`config.mk`:
```
export PLATFORM = ihp-sg13g2
export DESIGN_NAME = punc_datapath_gen
export DESIGN_NICKNAME = d
export VERILOG_FILES = /design/src/rtl/punc_datapath_gen.sv
export SDC_FILE = /design/constraint.sdc
export NUM_CORES = 1
export LEC_CHECK = 0
export BUFFER_PORTS_ARGS = -buffer_cell sg13g2_buf_1
export CAP_MARGIN = 15
export CORE_UTILIZATION = 60
export CTS_CLUSTER_SIZE = 7
export DETAILED_ROUTE_END_ITERATION = 7
export PLACE_DENSITY_LB_ADDON = 0.25
export SYNTH_ARGS = -nofsm -noshare
export SYNTH_HDL_FRONTEND = slang
export SYNTH_SLANG_ARGS = --single-unit
export TNS_END_PERCENT = 30
```
`constraint.sdc`:
```
create_clock -name clk -period 8.2 [get_ports clk]
set_input_delay 0.82 -clock clk [delete_from_list [all_inputs] [get_ports clk]]
set_output_delay 0.82 -clock clk [all_outputs]
set_load 0.02 [all_outputs]
```
`src/rtl/punc_datapath_gen.sv`:
```
// punc_datapath_gen: small accumulator-less datapath sequencer with register
// file, PC, IR and condition codes, driven by a command handshake and a
// variable-latency memory port.
//
// Ports
//   clk, rst                     clock, synchronous active-high reset
//   cmd_valid/cmd_ready          command handshake (ready only when idle)
//   cmd_op, cmd_fn               operation and function/mask/link field
//   cmd_dst, cmd_sa, cmd_sb      register selects
//   cmd_imm                      pre-sign-extended immediate
//   done, err                    one-cycle completion / illegal-command pulses
//   mem_req/we/addr/wdata        memory request, held until mem_ack
//   mem_ack, mem_rdata           memory response (rdata valid with ack)
//   ir, cc, pc_dbg               architectural state observation
//   rf_dbg_addr/rf_dbg_data      combinational register file read port
//
// Build option: define PUNC_DP_INDIRECT_EN to enable LDI/STI (pointer
// indirection via a second memory access). Without it LDI/STI complete
// with an err pulse and no side effects.
module punc_datapath_gen #(
  parameter int WIDTH  = 16,
  parameter int NREGS  = 8,
  parameter int ADDR_W = 16,
  parameter logic [WIDTH-1:0] RESET_PC = '0,
  localparam int RW = $clog2(NREGS)
) (
  input  logic              clk,
  input  logic              rst,
  input  logic              cmd_valid,
  output logic              cmd_ready,
  input  logic [2:0]        cmd_op,
  input  logic [2:0]        cmd_fn,
  input  logic [RW-1:0]     cmd_dst,
  input  logic [RW-1:0]     cmd_sa,
  input  logic [RW-1:0]     cmd_sb,
  input  logic [WIDTH-1:0]  cmd_imm,
  output logic              done,
  output logic              err,
  output logic              mem_req,
  output logic              mem_we,
  output logic [ADDR_W-1:0] mem_addr,
  output logic [WIDTH-1:0]  mem_wdata,
  input  logic              mem_ack,
  input  logic [WIDTH-1:0]  mem_rdata,
  output logic [WIDTH-1:0]  ir,
  output logic [2:0]        cc,
  output logic [WIDTH-1:0]  pc_dbg,
  input  logic [RW-1:0]     rf_dbg_addr,
  output logic [WIDTH-1:0]  rf_dbg_data
);

  localparam logic [2:0] OP_FETCH = 3'd0, OP_ALU = 3'd1, OP_LD  = 3'd2, OP_ST  = 3'd3,
                         OP_LDI   = 3'd4, OP_STI = 3'd5, OP_BR  = 3'd6, OP_JMP = 3'd7;

`ifdef PUNC_DP_INDIRECT_EN
  typedef enum logic [1:0] {IDLE = 2'd0, REQ1 = 2'd1, REQ2 = 2'd2, DONE = 2'd3} state_t;
`else
  typedef enum logic [1:0] {IDLE = 2'd0, REQ1 = 2'd1, DONE = 2'd3} state_t;
`endif

  state_t state, state_n;

  logic [WIDTH-1:0]  rf [NREGS];
  logic [WIDTH-1:0]  pc;
  logic [ADDR_W-1:0] addr_r;
  logic [WIDTH-1:0]  wdata_r;
  logic              we_r;
  logic [2:0]        op_r;
  logic [RW-1:0]     dst_r;
  logic              bad_r;    // current DONE visit reports err instead of done

  logic              accept;
  logic [WIDTH-1:0]  rf_sa, opb, alu_res, ea;
  logic [ADDR_W-1:0] addr_n;
  logic              is_mem, is_ind;

  function automatic logic [2:0] cc_of(input logic [WIDTH-1:0] v);
    if (v[WIDTH-1])  return 3'b100;
    else if (v == '0) return 3'b010;
    else              return 3'b001;
  endfunction

  assign cmd_ready   = (state == IDLE);
  assign accept      = cmd_valid & cmd_ready;
  assign rf_dbg_data = rf[rf_dbg_addr];
  assign pc_dbg      = pc;
  assign rf_sa       = rf[cmd_sa];
  assign ea          = pc + cmd_imm;
  assign addr_n      = (cmd_op == OP_FETCH) ? pc[ADDR_W-1:0] : ea[ADDR_W-1:0];
  assign is_ind      = (cmd_op == OP_LDI) | (cmd_op == OP_STI);
  assign is_mem      = (cmd_op == OP_FETCH) | (cmd_op == OP_LD) | (cmd_op == OP_ST);

  // PASS forwards operand B so that use_imm gives a load-immediate.
  always_comb begin
    opb     = cmd_fn[2] ? cmd_imm : rf[cmd_sb];
    alu_res = opb;
    case (cmd_fn[1:0])
      2'd0:    alu_res = opb;
      2'd1:    alu_res = rf_sa + opb;
      2'd2:    alu_res = rf_sa & opb;
      default: alu_res = ~rf_sa;
    endcase
  end

`ifdef PUNC_DP_INDIRECT_EN
  assign mem_req = (state == REQ1) | (state == REQ2);
`else
  assign mem_req = (state == REQ1);
`endif
  assign mem_we    = mem_req & we_r;
  assign mem_addr  = addr_r;
  assign mem_wdata = wdata_r;
  assign done      = (state == DONE) & ~bad_r;
  assign err       = (state == DONE) &  bad_r;

  always_ff @(posedge clk) begin
    if (rst) state <= IDLE;
    else     state <= state_n;
  end

  always_comb begin
    state_n = state;
    case (state)
      IDLE: if (accept) begin
`ifdef PUNC_DP_INDIRECT_EN
        state_n = (is_mem | is_ind) ? REQ1 : DONE;
`else
        state_n = is_mem ? REQ1 : DONE;
`endif
      end
      REQ1: if (mem_ack) begin
`ifdef PUNC_DP_INDIRECT_EN
        state_n = (op_r == OP_LDI || op_r == OP_STI) ? REQ2 : DONE;
`else
        state_n = DONE;
`endif
      end
`ifdef PUNC_DP_INDIRECT_EN
      REQ2: if (mem_ack) state_n = DONE;
`endif
      DONE:    state_n = IDLE;
      default: state_n = IDLE;
    endcase
  end

  always_ff @(posedge clk) begin
    if (rst) begin
      pc      <= RESET_PC;
      ir      <= '0;
      cc      <= 3'b010;
      for (int i = 0; i < NREGS; i++) rf[i] <= '0;
      addr_r  <= '0;
      wdata_r <= '0;
      we_r    <= 1'b0;
      op_r    <= OP_FETCH;
      dst_r   <= '0;
      bad_r   <= 1'b0;
    end else begin
      case (state)
        IDLE: if (accept) begin
          op_r    <= cmd_op;
          dst_r   <= cmd_dst;
          addr_r  <= addr_n;
          wdata_r <= rf[cmd_sb];       // store data frozen at acceptance
          we_r    <= (cmd_op == OP_ST); // STI's pointer read is a read
          bad_r   <= 1'b0;
          case (cmd_op)
            OP_ALU: begin
              rf[cmd_dst] <= alu_res;
              cc          <= cc_of(alu_res);
            end
            OP_BR:  if ((cmd_fn & cc) != 3'b000) pc <= ea;
            OP_JMP: begin
              // rf_sa is read before the link write lands, so sa==NREGS-1
              // jumps to the old register value.
              pc <= rf_sa;
              if (cmd_fn[0]) rf[NREGS-1] <= pc;
            end
`ifndef PUNC_DP_INDIRECT_EN
            OP_LDI, OP_STI: bad_r <= 1'b1;
`endif
            default: ;
          endcase
        end
        REQ1: if (mem_ack) begin
          case (op_r)
            OP_FETCH: begin
              ir <= mem_rdata;
              pc <= pc + 1'b1;
            end
            OP_LD: begin
              rf[dst_r] <= mem_rdata;
              cc        <= cc_of(mem_rdata);
            end
`ifdef PUNC_DP_INDIRECT_EN
            OP_LDI, OP_STI: begin
              addr_r <= mem_rdata[ADDR_W-1:0];
              we_r   <= (op_r == OP_STI);
            end
`endif
            default: ;
          endcase
        end
`ifdef PUNC_DP_INDIRECT_EN
        REQ2: if (mem_ack && op_r == OP_LDI) begin
          rf[dst_r] <= mem_rdata;
          cc        <= cc_of(mem_rdata);
        end
`endif
        default: ;
      endcase
    end
  end

endmodule

```
==> flow_summary.yaml, run 1 <==
timing:
  tns_ns: 0
  setup_ws_ns: 3.64
  fin_skew_ns: 0.0111
  setup_viol: 0
  slew_headroom_pct: 72.7
  drv_fanout: 0
  finalCriticalPeriod_ns: 4.56
  max_freq_ghz: 0.220
  drv_slew: 0
  worst_pin_slew_ns: 0.684
  finalHoldViolCount: 0
  rsz0062_at_grt: "no"
  fin_crit_sh_pct: 55.6
critical_path:
  crit_type: "in -> reg"
  startpoint_type: "input pin"
  crit_start: "cmd_sb[2]"
  r2r_start: "rf[4][1]$_SDFFCE_PN0P_"
  endpoint_kind: "flop"
  arrival_ns: 4.70
  critical_path_required_ns: 8.35
  critPathMaxFanout: 8
layout:
  area_delta_synth_final_pct: 9.99
  fin_util_pct: 67.6
  drive_gt1_share_pct: 2.70
  n_antenna_cell: 0
  layout.nets: 2168
logic_synthesis:
  synth_cell_types: 39
  synth.avg_cell_area_um2: 16.1
  yosysTopAreaCellShare_pct: 34.6
  yosys_register_bits: 205
  syn_inst: 1800
  ys.flop_type: "dfrbpq_1"
  yosysSeqAreaShare_pct: 34.6
  mappedNetlistArea_um2: 29000
  synthTopCellsByArea: "dfrbpq_1 (35%), mux4_1 (12%), mux2_1 (11%)"
  synth_area_leader_cell: "dfrbpq_1"
  yosys_warnings: 1
clocking:
  htreeDepth: 3
  cts_setup_buffers: 0
  cts_sinks: 205
  cts-root-buf: "buf_8"
  numCtsBuffers: 39
  clock_latency_ns: 0.30
  cts_resized: 0
  hold_buffers: 0
  clk_pin_slew_ns: 0.02
  cts_tree: "done"
  clockBufferDepth: 3
routing:
  wl_metal3_um: 28800
  drc: 0
  metal4_length_um: 4090
  wl_per_cell_um: 30.7
  vias: 14038
  drt_iter0_drc: 1142
  metal2_length_um: 32000
  totalWireLength_um: 64900
  dr.pass1.iters: 6
  ant_nets: 0
  avgViaCountPerCell: 6.64
global_routing:
  grt_start_max_net_pins: 9
  overflow: 0
  grt_pass1_wl_um: 98400
  grt.total_usage_pct: 12.9
  antenna_found_initial: 0
  grt_pass1_vias: 13539
die:
  n_tap_cell: 0
  dieArea_um2: 65000
  die_w_um: 255
  row_count: 57
  start_util_pct: 61.4
  die_h_um: 255
  core_um2: 47300
  io_pins: 142
outcome:
  status: "finished clean"
place:
  gp_congestion: 0.502
  port_buffers: 141
  hpwl_um: 52300
  dpl_worst_slack_ns: 3.49
hold_path:
  min_from: "ir[14]$_SDFFE_PP0P_"
  worst_hold_path_type: "reg -> reg"
pwr:
  finalPower_mw: 2.68
  leakage_nw: 1140
  powerDensity_nw_per_um2: 83.9
  ir_drop_mv: 1.27
job:
  maxCapViolations: 0
## stage by stage
| step | cells | hold WS [ns] | instance area [um^2] |
|---|---|---|---|
| 2_1_floorplan | 2004 | 0.272 | 30500 |
| 3_3_place_gp | 2073 | 0.285 | 30200 |
| 3_5_place_dp | 2073 | 0.288 | 30200 |
| 4_1_cts | 2115 | 0.295 | 31900 |
| 5_1_grt | 2115 | 0.317 | 31900 |
| 6_report | 2115 | 0.293 | 31900 |
## metal layers
layer   track usage (%)  part of all wire, %
Metal5                0                 0.10
Metal4            0.973                  6.3
Metal3             20.3                   44
Metal2             31.6                   49
## worst max-delay path: stages
cell	delay (ns)
buf_1	0.13
buf_1	0.23
buf_1	0.28
buf_1	0.36
buf_1	0.37
mux4_1	0.25
mux2_1	0.14
mux2_1	0.21
or2_1	0.13
nand2_1	0.10
a221oi_1	0.19
nor3_1	0.08
a221oi_1	0.33
o21ai_1	0.20
mux2_1	0.16
a221oi_1	0.32
a21oi_2	0.27
o21ai_1	0.14
## cells in the mapped netlist (all sizes together), types with 24 or more instances
cell type,number
a21oi,95
and2,33
nand3,58
or2,24
a22oi,39
mux4,92
buf,230
nor3,42
mux2,171
o21ai,132
a221oi,24
xnor2,26
nor2b,73
dfrbpq,205
nor2,149
inv,45
nand2,236
## where the power goes
group	internal [mW]	switching (mW)	total [mW]
clock	0.663	0.321	0.985
combinational	0.124	0.172	0.296
sequential	1.39	0.0131	1.40
total	2.17	0.506	2.68
## kinds of logic (layout without fill, tap and decap cells)
kind of cell	count (synthesis)	count (layout)	share of synthesized area, %
other	1	205	0.0250
and+or+nand+nor	707	707	20.6
muxes	263	263	22.8
AOI/OAI and AO/OA	310	310	10.7
DFF	205	205	34.6
xor gates and xnor gates	39	39	1.95
buffers and inverters	275	386	9.33
## cell type report
type                    count  area (um^2)
multi-input cells        1319        16300
fillers                  2241        15300
flip-flops and latches    205        10000
repair buffers            299         2170
clock buffers              42         1710
tie cells                 205         1490
inverters                  45          247
## registers in the layout, indices dropped and copies added, names as in the netlist
| signal | cells |
|---|---|
| pc_dbg | 16 |
| mem_wdata | 16 |
| op_r | 3 |
| cc | 3 |
| state | 2 |
| mem_addr | 16 |
| dst_r | 3 |
| ir | 16 |
| bad_r | 1 |
| rf | 128 |
| we_r | 1 |
## path summary, 6_finish.rpt
check | endpoint | slack [ns] | cells past startpoint
worst min-delay path | ir[14]$_SDFFE_PP0P_ | 0.29 | 2
worst max register to register | rf[1][15]$_SDFFCE_PN0P_ | 5.00 | 13
worst max-delay path | rf[1][15]$_SDFFCE_PN0P_ | 3.64 | 18
worst min register to register | ir[14]$_SDFFE_PP0P_ | 0.29 | 2
## placed cells by master (no fill, tap or decap), types with 7 or more instances in the layout
cell type  count
a21o_1        20
a21oi_1       91
a221oi_1      24
a22oi_1       39
and2_1        33
and3_1         9
buf_1        299
buf_16        33
buf_8          9
dfrbpq_1     205
inv_1         44
mux2_1       169
mux4_1        92
nand2_1      234
nand2b_1      22
nand3_1       58
nand4_1       12
nor2_1       147
nor2b_1       73
nor3_1        40
nor4_1        16
o21ai_1      132
or2_1         24
or3_1         13
or4_1          7
tiehi        205
xnor2_1       26
xor2_1        13
Note: power is estimated with default switching activity, not from simulation.
==> inputs of run 2 (changes only) <==
--- a/config.mk
+++ b/config.mk
@@ -7,7 +7,7 @@
 export LEC_CHECK = 0
 export BUFFER_PORTS_ARGS = -buffer_cell sg13g2_buf_1
 export CAP_MARGIN = 15
-export CORE_UTILIZATION = 60
+export CORE_UTILIZATION = 56
 export CTS_CLUSTER_SIZE = 7
 export DETAILED_ROUTE_END_ITERATION = 7
 export PLACE_DENSITY_LB_ADDON = 0.25
==> constraint.sdc (replaced) <==
create_clock -name clk -period 3.9 [get_ports clk]
set_input_delay 0.39 -clock clk [delete_from_list [all_inputs] [get_ports clk]]
set_output_delay 0.39 -clock clk [all_outputs]
set_load 0.02 [all_outputs]
==> flow_summary.yaml, run 2 (synthesis gave the netlist of run 1 again) <==
clocking:
  cts_resized: 0
  clock_latency_ns: 0.30
  cts-root-buf: "buf_8"
  clk_pin_slew_ns: 0.02
  numCtsBuffers: 39
  hold_buffers: 0
  cts_tree: "done"
  cts_setup_buffers: 0
  htreeDepth: 3
  clockBufferDepth: 3
  cts_sinks: 205
routing:
  dr.pass1.iters: 5
  drt_iter0_drc: 953
  wl_per_cell_um: 31.5
  drc: 0
  totalWireLength_um: 66900
  avgViaCountPerCell: 6.65
  vias: 14132
  ant_nets: 0
critical_path:
  arrival_ns: 3.58
  rrSetupSlack_ns: 0.75
  crit_type: "in -> reg"
  rr_endpoint: "rf[0][15]$_SDFFCE_PN0P_"
  worst-path-buf-inv: 4
  crit_chain: "buf_1 -> buf_1 -> buf_2 -> buf_1 -> mux4_1 -> a21oi_1 -> nand3_1 -> and4_1 -> nand4_1 -> a21o_1 -> a221oi_1 -> o21ai_1 -> mux2_1 -> a221oi_1 -> a21oi_2 -> o21ai_1"
  r2r_cells: 13
  startpoint_type: "input pin"
  r2r_start: "rf[0][3]$_SDFFCE_PN0P_"
  endpoint_kind: "flop"
  crit_slowest_cell: "a221oi_1"
  slowest_delay_ns: 0.36
  crit_family: "compound AO/OA/AOI/OAI gates"
  critPathMaxFanout: 8
  critical_path_required_ns: 4.05
  cp_common_cell: "buf_1"
pwr:
  pwr-share-clk_pct: 37.0
  finalPower_mw: 5.66
  power_frac_comb_pct: 11.1
  seq_power_share_pct: 52.0
  switching_share_pct: 19.2
  ir_drop_mv: 11.5
  p_int_mw: 4.57
  power_switching_mw: 1.09
  powerDensity_nw_per_um2: 177
  leakage_nw: 1330
global_routing:
  grt.total_usage_pct: 12.5
  grt_pass1_wl_um: 101000
  grt_start_max_net_pins: 9
  grt_pass1_vias: 13828
  antenna_found_initial: 0
  overflow: 0
timing:
  drv_slew: 0
  rsz0062_at_grt: "no"
  setup_viol: 0
  fin_crit_sh_pct: 87.9
  tns_ns: 0
  fin_skew_ns: 0.0141
  setup_ws_ns: 0.473
  drv_fanout: 0
  finalHoldViolCount: 0
  finalCriticalPeriod_ns: 3.43
  max_freq_ghz: 0.292
  worst_pin_slew_ns: 0.607
  slew_headroom_pct: 75.8
  hold_ws_ns: 0.294
place:
  hpwl_um: 53600
  placed_cell_area_um2: 30300
  gp_congestion: 0.505
  dpl_worst_slack_ns: 0.221
  port_buffers: 141
layout:
  layout_commonest_cell: "buf_1"
  most-common-layout-cells: "buf_1 (298), nand2_1 (234), dfrbpq_1 (205), tiehi (205), mux2_1 (169)"
  n_antenna_cell: 0
  design_area_um2: 32000
  layout.nets: 2177
  top_register: "rf"
  largest_register_ffs: 128
  drive_gt1_share_pct: 3.15
  area_delta_synth_final_pct: 10.3
hold_path:
  min_from: "ir[3]$_SDFFE_PP0P_"
  worst_hold_path_type: "reg -> reg"
  min_to: "ir[3]$_SDFFE_PP0P_"
  whs_path_depth: 2
die:
  die_w_um: 263
  n_tap_cell: 0
  row_count: 59
  core_um2: 50600
  start_util_pct: 57.3
  die_h_um: 263
  dieArea_um2: 69000
  io_pins: 142
outcome:
  status: "finished clean"
job:
  maxCapViolations: 0
==> run 2: cell types whose count changed in the layout (fill, tap and decap cells not counted), sizes merged <==
cell,previous run,this run
buf,341,350
==> run 2: area by class of cell <==
class / instances / area, um^2
clock buffers: 42 / 1710
fillers: 2552 / 18600
inverters: 45 / 247
multi-input cells: 1319 / 16300
flip-flops and latches: 205 / 10000
tie cells: 205 / 1490
repair buffers: 308 / 2260
==> run 2: worst min-delay path: stages, from the launching register on <==
cell	delay, ns
dfrbpq_1	0.17
nand2_1	0.03
a21oi_1	0.05
==> run 2: how the worst max path moves through the flow <==
stage / startpoint / end / slack (ns) / cells after the start
finish: cmd_sb[1] / rf[0][15]$_SDFFCE_PN0P_ / 0.47 / 16
global route: cmd_sa[1] / rf[0][15]$_SDFFCE_PN0P_ / 0.20 / 16
CTS: cmd_sb[1] / rf[7][15]$_DFFE_PP_ / 0.53 / 16
detailed placement: cmd_sb[1] / rf[3][15]$_SDFFCE_PN0P_ / 0.22 / 16
global placement: cmd_sb[1] / rf[0][15]$_SDFFCE_PN0P_ / 0.37 / 16
floorplan: cmd_sa[0] / rf[0][15]$_SDFFCE_PN0P_ / 1.14 / 21
==> run 2: per-stage QoR <==
| step | util [%] | instances |
|---|---|---|
| CTS | 63.2 | 2124 |
| detailed placement | 59.9 | 2082 |
| finish | 63.2 | 2124 |
| floorplan | - | 2004 |
| global placement | 59.9 | 2082 |
| global route | 63.2 | 2124 |
==> run 2: routing by layer <==
layer | vias to the layer above | wire [um] | share of wire (%) | global-route usage (%)
Metal3 | 512 | 30400 | 45 | 20.4
Metal4 | 3 | 3600 | 5.4 | 0.687
Metal5 | - | 16 | 0.024 | 0
Metal1 | 6965 | - | - | -
Metal2 | 6652 | 32900 | 49 | 29.8
==> run 2: power by group through the flow <==
stage               logic (mW)  clock network (mW)  registers (mW)
detailed placement       0.613                   0            2.96
global placement         0.605                   0            2.96
global route             0.676                2.18            2.95
CTS                      0.616                2.09            2.94
floorplan                0.489                   0            2.97
finish                   0.626                2.09            2.94
